`config.mk`:
```
export PLATFORM = asap7
export DESIGN_NAME = convenc
export DESIGN_NICKNAME = d
export VERILOG_FILES = /design/src/rtl/convenc.sv
export SDC_FILE = /design/constraint.sdc
export NUM_CORES = 1
export LEC_CHECK = 0
export BUFFER_PORTS_ARGS = -buffer_cell BUFx4_ASAP7_75t_R
export CAP_MARGIN = 30
export CORE_MARGIN = 1
export CORE_UTILIZATION = 30
export CORNER = BC
export CTS_BUF_LIST = BUFx4_ASAP7_75t_R BUFx8_ASAP7_75t_R
export CTS_CLUSTER_SIZE = 28
export DETAILED_ROUTE_END_ITERATION = 7
export SLEW_MARGIN = 30
export SYNTH_ARGS = -nofsm -noshare
export SYNTH_HDL_FRONTEND = slang
export SYNTH_SLANG_ARGS = --single-unit
```
`constraint.sdc`:
```
# times in ps, capacitances in fF
create_clock -name clk -period 235 [get_ports clk]
set_clock_uncertainty 20 [all_clocks]
set_input_delay 11.75 -clock clk [delete_from_list [all_inputs] [get_ports clk]]
set_output_delay 11.75 -clock clk [all_outputs]
set_load 2 [all_outputs]
```
`src/rtl/convenc.sv`:
```
// convenc: rate-1/2 feed-forward convolutional encoder, constraint length 4.
// Each accepted input bit produces one registered coded pair (v1, v2) with
// valid_out, one clock later. The 3-bit history register can be preset from
// seed. With TAIL=1 the encoder appends three zero-input flush symbols when
// the input burst ends, which returns the history to 000.
//
// Ports:
//   clk        rising-edge clock
//   reset      synchronous, active-high; clears history, outputs and flush
//   data       serial information bit, used only when valid_in=1
//   valid_in   qualifies data for the current cycle
//   load       synchronous preset of the history register from seed
//   seed[2:0]  preset value for s[2:0]
//   v1, v2     registered coded bits from G1 and G2
//   valid_out  high for one cycle per emitted coded pair
module convenc #(
   parameter logic [3:0] G1   = 4'b1101,
   parameter logic [3:0] G2   = 4'b1111,
   parameter bit         TAIL = 1'b0
) (
   input  logic       clk,
   input  logic       reset,
   input  logic       data,
   input  logic       valid_in,
   input  logic       load,
   input  logic [2:0] seed,
   output logic       v1,
   output logic       v2,
   output logic       valid_out
);

   // s[2] is the most recent input bit, s[0] the oldest.
   logic [2:0] s;
   // Flush symbols still to send after the current one.
   logic [1:0] tail_cnt;
   logic       prev_valid;

   logic       d_enc;
   logic [3:0] u;
   logic       flush;

   always_comb begin
      flush = 1'b0;
      if (TAIL && (prev_valid || (tail_cnt != 2'd0)))
         flush = 1'b1;
      // Gate data so that an unknown value on an idle cycle never reaches
      // the tap vector; flush cycles also encode a zero.
      d_enc = valid_in & data;
      u     = {d_enc, s};
   end

   always_ff @(posedge clk) begin
      if (reset) begin
         s          <= 3'b000;
         v1         <= 1'b0;
         v2         <= 1'b0;
         valid_out  <= 1'b0;
         tail_cnt   <= 2'd0;
         prev_valid <= 1'b0;
      end else if (load) begin
         // Same-cycle valid_in is discarded and cannot trigger a flush.
         s          <= seed;
         valid_out  <= 1'b0;
         tail_cnt   <= 2'd0;
         prev_valid <= 1'b0;
      end else if (valid_in) begin
         v1         <= ^(G1 & u);
         v2         <= ^(G2 & u);
         valid_out  <= 1'b1;
         s          <= {d_enc, s[2:1]};
         tail_cnt   <= 2'd0;
         prev_valid <= 1'b1;
      end else if (flush) begin
         v1         <= ^(G1 & u);
         v2         <= ^(G2 & u);
         valid_out  <= 1'b1;
         s          <= {1'b0, s[2:1]};
         // First flush symbol goes out now; two more follow.
         tail_cnt   <= prev_valid ? 2'd2 : (tail_cnt - 2'd1);
         prev_valid <= 1'b0;
      end else begin
         valid_out  <= 1'b0;
         prev_valid <= 1'b0;
      end
   end

endmodule

```
`asap7_excerpts/config.mk`:
```
# Excerpt of asap7/config.mk
# A value set with ?= is a default, which the design's own settings replace.
export DONT_USE_CELLS          = *x1p*_ASAP7* *xp*_ASAP7*
export DONT_USE_CELLS          += SDF* ICG*
export IO_PLACER_H             ?= M4
export IO_PLACER_V             ?= M5
export MIN_ROUTING_LAYER       ?= M2
export MIN_CLK_ROUTING_LAYER   ?= M4
export MAX_ROUTING_LAYER       ?= M7
```
`asap7_excerpts/tech.lef`:
```
# Excerpt of asap7/lef/asap7_tech_1x_201209.lef
LAYER M2
  TYPE ROUTING ;
  DIRECTION HORIZONTAL ;
  WIDTH 0.018 ;
  PITCH 0.045 0.036 ;
END M2
LAYER M3
  TYPE ROUTING ;
  DIRECTION VERTICAL ;
  PITCH 0.036 ;
  WIDTH 0.018 ;
END M3
LAYER M4
  TYPE ROUTING ;
  DIRECTION HORIZONTAL ;
  PITCH 0.048 ;
  WIDTH 0.024 ;
END M4
LAYER M5
  TYPE ROUTING ;
  DIRECTION VERTICAL ;
  PITCH 0.048 ;
  WIDTH 0.024 ;
END M5
LAYER M6
  TYPE ROUTING ;
  DIRECTION HORIZONTAL ;
  PITCH 0.064 ;
  WIDTH 0.032 ;
END M6
LAYER M7
  TYPE ROUTING ;
  DIRECTION VERTICAL ;
  PITCH 0.064 ;
  WIDTH 0.032 ;
  TYPE ROUTING ;
  DIRECTION VERTICAL ;
END M7
# Excerpt of asap7/lef/asap7sc7p5t_28_R_1x_220121a.lef
SITE asap7sc7p5t
  CLASS CORE ;
  SIZE 0.054 BY 0.270 ;
END asap7sc7p5t
```
`asap7_excerpts/setRC.tcl`:
```
# Excerpt of asap7/setRC.tcl
# Resistance in kohm and capacitance in fF, per um of wire. Final timing uses extracted values instead.
set_layer_rc -layer M2 -resistance 4.62311E-02 -capacitance 1.84542E-01
set_layer_rc -layer M3 -resistance 3.63251E-02 -capacitance 1.53955E-01
set_layer_rc -layer M4 -resistance 2.03083E-02 -capacitance 1.89434E-01
set_layer_rc -layer M5 -resistance 1.93005E-02 -capacitance 1.71593E-01
set_layer_rc -layer M6 -resistance 1.18619E-02 -capacitance 1.76146E-01
set_layer_rc -layer M7 -resistance 1.25311E-02 -capacitance 1.47030E-01
set_wire_rc -signal -resistance 3.23151E-02 -capacitance 1.73323E-01
set_wire_rc -clock -resistance 5.13971E-02 -capacitance 1.44549E-01
```
`asap7_excerpts/cells.lib`:
```
/* An excerpt, not the whole library; the values are those that the flow read. It holds, for a
   selection of cell families, the type with the most total area after synthesis. Some cells of the
   worst setup path after layout are included. Some of that path's arcs have their delay table, in
   full. The other tables are samples, cut to their first index points. All files have the units and
   conditions of the first. Everything else is left out. */
/* asap7/lib/NLDM/asap7sc7p5t_AO_RVT_FF_nldm_211120.lib.gz */
library (asap7sc7p5t_AO_RVT_FF_nldm_211120) {
  delay_model : table_lookup;
  capacitive_load_unit (1,ff);
  leakage_power_unit : "1pW";
  time_unit : "1ps";
  voltage_unit : "1V";
  nom_temperature : 0;
  nom_voltage : 0.77;
  operating_conditions (PVT_0P77V_0C) {
    process : 1;
    temperature : 0;
    voltage : 0.77;
  }
  lu_table_template (delay_template_7x7_x1) {
    variable_1 : input_net_transition;
    variable_2 : total_output_net_capacitance;
  }
  cell (AOI211x1_ASAP7_75t_R) {
    area : 0.17496;
    leakage_power () {
      value : 49.4074;
    }
    pin (Y) {
      direction : output;
      function : "(!A1 * !B * !C) + (!A2 * !B * !C)";
      timing () {
        related_pin : "A2";
        timing_sense : negative_unate;
        timing_type : combinational;
        cell_fall (delay_template_7x7_x1) {
          index_1 ("5, 10, 20, 40, 80, 160, 320");
          index_2 ("0.72, 1.44, 2.88, 5.76, 11.52, 23.04, 46.08");
          values ( \
            "11.5848, 14.623, 20.5179, 32.0951, 55.1416, 101.084, 192.863", \
            "12.9055, 16.0339, 21.8739, 33.5663, 56.4637, 102.451, 194.296", \
            "15.9487, 18.989, 24.9554, 36.5249, 59.4617, 105.434, 197.262", \
            "20.3911, 24.2984, 31.0471, 42.5583, 65.7453, 111.368, 203.131", \
            "26.3775, 31.3689, 39.9187, 54.432, 78.178, 124.305, 215.386", \
            "34.8888, 41.1086, 52.2104, 70.7175, 100.757, 149.335, 240.781", \
            "47.3526, 55.2242, 69.1501, 92.2718, 131.704, 193.328, 291.891" \
          );
        }
      }
    }
    pin (A1) {
      direction : input;
      capacitance : 0.91577;
    }
    pin (A2) {
      direction : input;
      capacitance : 0.997;
    }
    pin (B) {
      direction : input;
      capacitance : 0.975073;
    }
    pin (C) {
      direction : input;
      capacitance : 1.05968;
    }
  }
}
/* asap7/lib/NLDM/asap7sc7p5t_INVBUF_RVT_FF_nldm_220122.lib.gz */
library (asap7sc7p5t_INVBUF_RVT_FF_nldm_211120) {
  cell (INVx1_ASAP7_75t_R) {
    area : 0.04374;
    leakage_power () {
      value : 32.6162;
    }
    pin (Y) {
      direction : output;
      function : "!A";
    }
    pin (A) {
      direction : input;
      capacitance : 0.683716;
    }
  }
}
/* asap7/lib/NLDM/asap7sc7p5t_OA_RVT_FF_nldm_211120.lib.gz */
library (asap7sc7p5t_OA_RVT_FF_nldm_211120) {
  power_lut_template (power_template_7x7_x1) {
    variable_1 : input_transition_time;
    variable_2 : total_output_net_capacitance;
  }
  cell (OA21x2_ASAP7_75t_R) {
    area : 0.10206;
    leakage_power () {
      value : 118.393;
    }
    pin (Y) {
      direction : output;
      function : "(A1 * B) + (A2 * B)";
      internal_power () {
        related_pin : "B";
        when : "(!A1 * A2)";
        rise_power (power_template_7x7_x1) {
          index_1 ("5, 10");
          index_2 ("1.44, 2.88");
          values ( \
            "0.2211, 0.231332", \
            "0.215092, 0.224645" \
          );
        }
      }
    }
    pin (A1) {
      direction : input;
      capacitance : 0.618357;
    }
    pin (A2) {
      direction : input;
      capacitance : 0.64849;
    }
    pin (B) {
      direction : input;
      capacitance : 0.636321;
    }
  }
}
/* asap7/lib/NLDM/asap7sc7p5t_SIMPLE_RVT_FF_nldm_211120.lib.gz */
library (asap7sc7p5t_SIMPLE_RVT_FF_nldm_250407) {
  lu_table_template (delay_template_7x7) {
    variable_1 : input_net_transition;
    variable_2 : total_output_net_capacitance;
  }
  cell (XNOR2x2_ASAP7_75t_R) {
    area : 0.16038;
    cell_leakage_power : 154.365;
    leakage_power () {
      value : 154.365;
    }
    pin (Y) {
      direction : output;
      function : "(A * B) + (!A * !B)";
    }
    pin (A) {
      direction : input;
      capacitance : 1.08224;
    }
    pin (B) {
      direction : input;
      capacitance : 1.01434;
    }
  }
  cell (XOR2x2_ASAP7_75t_R) {
    area : 0.16038;
    pin (Y) {
      direction : output;
      function : "(A * !B) + (!A * B)";
      timing () {
        related_pin : "B";
        timing_sense : non_unate;
        timing_type : combinational;
        cell_rise (delay_template_7x7) {
          index_1 ("5, 10, 20, 40, 80, 160, 320");
          index_2 ("1.44, 2.88, 5.76, 11.52, 23.04, 46.08, 92.16");
          values ( \
            "23.7563, 26.3745, 30.8549, 38.8895, 54.2573, 84.6917, 145.422", \
            "25.3921, 28.0178, 32.4869, 40.5247, 55.8974, 86.3347, 147.082", \
            "28.3523, 30.9757, 35.4471, 43.4804, 58.8523, 89.293, 150.045", \
            "32.7811, 35.3928, 39.8584, 47.8967, 63.2699, 93.7107, 154.458", \
            "39.2371, 41.8523, 46.3264, 54.3679, 69.7531, 100.177, 160.907", \
            "48.7828, 51.403, 55.8866, 63.9474, 79.327, 109.777, 170.522", \
            "63.5591, 66.2051, 70.6985, 78.7952, 94.2042, 124.651, 185.44" \
          );
        }
      }
    }
    pin (A) {
      direction : input;
      capacitance : 0.995826;
    }
    pin (B) {
      direction : input;
      capacitance : 1.08174;
    }
  }
}
/* asap7/lib/NLDM/asap7sc7p5t_SEQ_RVT_FF_nldm_220123.lib */
library (asap7sc7p5t_SEQ_RVT_FF_nldm_220123) {
  lu_table_template (delay_template_7x7) {
    variable_1 : input_net_transition;
    variable_2 : total_output_net_capacitance;
  }
  power_lut_template (passive_power_template_7x1) {
    variable_1 : input_transition_time;
  }
  cell (DFFHQNx1_ASAP7_75t_R) {
    area : 0.2916;
    leakage_power () {
      value : 150.698;
    }
    pin (QN) {
      direction : output;
      function : "IQN";
      timing () {
        related_pin : "CLK";
        timing_sense : non_unate;
        timing_type : rising_edge;
        cell_rise (delay_template_7x7) {
          index_1 ("5, 10, 20, 40, 80, 160, 320");
          index_2 ("0.72, 1.44, 2.88, 5.76, 11.52, 23.04, 46.08");
          values ( \
            "33.7549, 37.0862, 42.5329, 51.6495, 67.6078, 98.0141, 158.312", \
            "35.3278, 38.6193, 44.0722, 53.2093, 69.1807, 99.5755, 159.863", \
            "37.8917, 41.225, 46.6707, 55.7888, 71.7458, 102.15, 162.447", \
            "41.5975, 44.9369, 50.3807, 59.4977, 75.4545, 105.863, 166.15", \
            "46.4214, 49.7606, 55.2055, 64.3239, 80.2705, 110.691, 170.977", \
            "52.6827, 56.0193, 61.4665, 70.5944, 86.5556, 116.977, 177.287", \
            "60.1412, 63.481, 68.9239, 78.0464, 94.0076, 124.42, 184.711" \
          );
        }
      }
    }
    pin (CLK) {
      direction : input;
      capacitance : 0.52201;
      internal_power () {
        when : "(!D * !QN)";
        fall_power (passive_power_template_7x1) {
          index_1 ("5, 10");
          values ( \
            "0.729938, 0.724046" \
          );
        }
      }
    }
    pin (D) {
      direction : input;
      capacitance : 0.62135;
    }
    ff (IQN,IQNN) {
      clocked_on : "CLK";
      next_state : "!D";
    }
  }
}
```
### Word level (Yosys, flattened, before mapping)

Cells that the tools add are included.

* bits in registers: 6
* input port bits: 8
* output and inout port bits: 3
* word-level logic and storage cells: 16

* multiplexer cells: 5
* bitwise logic cells: 2
* reduce and logical (&&, ||, !) cells: 5

Operators with widths (count)
* $reduce_xor A4 Y1: 2
* $mux W3: 2
* $mux W1: 3
* $reduce_and A2 Y1: 1
* $reduce_bool A2 Y1: 1
* $reduce_or A2 Y1: 1
* $and A1 B1 Y1: 1
* $not A1 Y1: 1

### Logic depth before layout (Yosys ltp)

* depth after elaboration: 3
* mapped depth: 4
* gate-level depth less buffers: 3

### Worst setup path after synthesis

Ideal clock, no wire load.

* path type: register -> register
* start point: register s[2]
* end point: register v1
* library setup time: 12.2 ps
* arrival: 108.3 ps
* required time: 202.8 ps
* slack: 94.5 ps
* cell stages (with the launch flop): 4
* buffers on the path: 0
* clock period less this slack: 140.5 ps
* cell sequence: DFFHQNx1 XNOR2x2 XOR2x2 AOI211x1

* cells in the longest elaborated chain, start to end: 2

RTL lines
* from (decl): RTL line 33 `logic [2:0] s;`
* from (signal assigned): RTL line 70 `s <= {d_enc, s[2:1]};`
* from (signal assigned): RTL line 77 `s <= {1'b0, s[2:1]};`
* $reduce_xor A4 Y1
* $mux W1: RTL line 66 `end else if (valid_in) begin`
* to (signal assigned): RTL line 67 `v1 <= ^(G1 & u);`
* to (signal assigned): RTL line 74 `v1 <= ^(G1 & u);`
* to (decl): RTL line 27 `output logic v1,`

No other way between the ends. The select of a mux whose other input is x is not followed.
A chain may end at the register's enable or synchronous reset.

### Final worst setup path

Same ends and word-level chain as after synthesis.

### Use of the excerpt's cells after synthesis

Instances and area
* DFFHQNx1: count 6, total area 1.750 µm²
* OA21x2: count 4, total area 0.408 µm²
* AOI211x1: count 2, total area 0.350 µm²
* INVx1: count 8, total area 0.350 µm²
* XNOR2x2: count 2, total area 0.321 µm²
* XOR2x2: count 2, total area 0.321 µm²
* types not in the excerpt (8): count 13, total area 1.341 µm²
* all cells: count 37, total area 4.841 µm²

### Slew, load and delay along the final worst setup path

Extracted parasitics: loads include the wires, and delays are computed at the effective capacitance, not at the whole load.

* path type: register -> register
* clock arrival at the launching flip-flop: 33.7 ps

Arcs
* DFFHQNx1: pins CLK -> QN, transitions rise -> rise, wire delay to the input 0.0 ps, input transition 8.5 ps, fanout 3, output load 3.31 fF, arc delay 44.9 ps
* XNOR2x2: pins B -> Y, transitions rise -> fall, wire delay to the input 0.2 ps, input transition 28.8 ps, fanout 2, output load 2.29 fF, arc delay 30.3 ps
* XOR2x2: pins B -> Y, transitions fall -> rise, wire delay to the input 0.2 ps, input transition 11.0 ps, fanout 1, output load 1.02 fF, arc delay 24.9 ps
* AOI211x1: pins A2 -> Y, transitions rise -> fall, wire delay to the input 0.1 ps, input transition 7.6 ps, fanout 1, output load 0.61 fF, arc delay 11.8 ps
* BUFx2: pins A -> Y, transitions fall -> fall, wire delay to the input 0.0 ps, input transition 15.5 ps, fanout 1, output load 0.68 fF, arc delay 15.6 ps

* arrival: 161.8 ps
* required time: 244.5 ps
* slack: 82.7 ps

==> summary.txt <==
Run status
  – Run status: finished, final reports clean

Global routing
  – Vias in the first global route: 406
  – GRT Residual Overflow: 0
  – GRT Overall Usage: 3.81%
  – First-pass GRT wire length: approximately 150 µm
  – Largest net degree at the start of global routing: 10

Layout
  – Number of diodes: 0
  – Layout cell share with drive strength beyond 1: 66.1%
  – Fillers: 85
  – Net count, final: a little over 70
  – Design Area, Final: around 7.8 µm²
  – Area growth syn-to-layout: 60.8%

Die
  – Starting Density: between 30% and 40%
  – Row cnt: 14
  – Die area: roughly 36 µm²
  – CORE AREA: between 10 and 15 µm²
  – Die Height: around 6.0 µm
  – # IOs: 11
  – Die width: approximately 6 µm

STA
  – Setup TNS: 0 ps
  – # setup viols final: 0
  – Unrepaired setup endpoints after global routing: false
  – Max Freq: 6.56 GHz
  – Fin crit share: between 60% and 70%
  – Fin. Hold Viols: 0
  – Minimum clock period: 152 ps
  – Worst-Margin Slew: about 29 ps
  – Slew Viols, Final: 0
  – Rel. slew slack: 91.0%

Clock tree
  – CTS root buffer: BUFx4
  – Num CTS Buffers: 3
  – CTS Buffer Depth: 2
  – Worst-path clk slew: 8 ps
  – Skew-Pair Late Insertion Delay: about 34 ps
  – H-tree Lvls: 1
  – CTS tree: built
  – Clock sinks: 6
  – Number of gates resized after cts: 0

Drt
  – DR WL M3: ~38 µm
  – DR WL/cell: a little over 0.9 µm
  – DR iter-0 viols: 2
  – Wirelength, routed: around 84 µm
  – Vias per inst: about 4.2
  – DRC Markers: 0
  – Routed Antenna Nets: 0
  – Via Count: approximately 380
  – M2 WL: 31 µm
  – Total iterations of the first detailed-routing run: 2
  – DR WL M4: roughly 10 µm

Synthesis
  – Synth Cell Area: approximately 4.8 µm²
  – Synth top area cells: DFFHQNx1, OA21x2, AOI211x1, INVx1, OA211x2
  – Unique masters post-synth: 14
  – Commonest cells in the netlist: INVx1, DFFHQNx1, OA21x2, AND2x2, OA211x2
  – Post-synth top area cell: DFFHQNx1
  – Syn nets: 45
  – Most used DFF post-synth: DFFHQNx1
  – Asr flop ratio synth: 0%
  – Sequential area share after synthesis: 36.1%
  – Yosys reg bits: 6
  – Top-count cell post-synth: INVx1
  – Cells after Synth: 37
  – Synth warn: 1
  – Top cell type's share of synthesized area: 36.1%
  – Syn Area/Cell: 0.131 µm²

Critical path
  – Crit end category: register
  – Crit Path Max Fanout: 3
  – WS Path Type: reg -> reg
  – WP data required: roughly 240 ps
  – Startpoint Class: register
  – WP data arrival: 162 ps
  – R2r setup slk: ~83 ps

Placement
  – Port-buffer cells: 10
  – DP HPWL: ~62 µm
  – GPL Wtd Cong: a little under 0.5
  – Placed cell areas: 6.53 µm²

Power
  – P per Cell Area: around 16000 nW/µm²
  – Pleak: between 4 and 5 nW
  – VDD IR-drop max: between 0.002 and 0.003 V

Hold path
  – HP Class: in -> reg

Flow run
  – Max Cap Viol: 0
[worst max-delay path: stages (launching register included)]
cell	delay, ps
DFFHQNx1	45
XNOR2x2	30
XOR2x2	25
AOI211x1	12
BUFx2	16
[report_power, final]
| group | internal [mW] | leakage [nW] | switching (mW) | total (mW) |
|---|---|---|---|---|
| Clock | 0.0303 | 0.228 | 0.0143 | 0.0446 |
| Combinational | 0.0220 | 3.47 | 0.0110 | 0.0330 |
| Sequential | 0.0418 | 0.968 | 0.00199 | 0.0438 |
| Total | 0.0941 | 4.67 | 0.0273 | 0.121 |
[flip-flops by register name, summed over array words and instances, names as in the netlist]
name,cells
s,3
v1,1
v2,1
valid_out,1
[layout make-up]
class | instances | area (µm²) | share of cell area, %
inverters | 8 | 0.350 | 4.49
well taps | 28 | 0.816 | 10.5
repair buffers | 23 | 1.97 | 25.3
flip-flops and latches | 6 | 1.75 | 22.5
multi-input cells | 22 | 2.60 | 33.3
clock buffers | 3 | 0.306 | 3.93
[stage by stage]
stage,hold slack (ps),cells,setup slack [ps],util (%),power [mW]
2_1_floorplan,-13.0,37,94.5,-,0.0650
3_3_place_gp,5.33,74,93.7,43.8,0.0725
3_5_place_dp,5.29,74,92.4,43.8,0.0726
4_1_cts,2.74,90,82.5,52.3,0.122
5_1_grt,2.94,90,79.4,52.3,0.126
6_report,2.87,90,82.7,52.3,0.121
[cell families after synthesis]
group	after synthesis	synth area share, %
AOI/OAI and AO/OA	9	22.9
xor gates and xnor gates	4	13.3
and+or+nand+nor	9	17.5
DFF	6	36.1
buffers and inverters	9	10.2
[metal layers]
metal | part of all wire [%] | global-route usage [%]
M5 | 4.8 | 2.85
M2 | 37 | 5.51
M6 | 0 | 0
M3 | 45 | 7.31
M7 | 0 | 0
M4 | 12 | 3.26
[repair_timing]
action                                  4_1_cts  5_1_grt
setup buffers                                 0        0
hold buffers                                 13        0
hold endpoints to repair                      6        0
endpoints found under the setup margin        0        0
[path summary, 6_finish.rpt]
check                           depth (start not counted)   end    start
worst min register to register                          3    v2       v2
worst max register to register                          4    v1     s[2]
worst max-delay path                                    4    v1     s[2]
worst min-delay path                                    4  s[1]  seed[1]
[cell usage in the layout, fill, tap and decap left out]
cell      instances
NOR2x1            1
NAND2x1           2
XNOR2x2           2
AOI211x1          2
OR3x1             1
BUFx4            13
AND3x1            1
INVx1             8
XOR2x2            2
DFFHQNx1          6
AND2x2            3
AND2x4            1
OA21x2            4
BUFx2            13
OA211x2           3
Note: power is estimated with default switching activity, not from simulation.
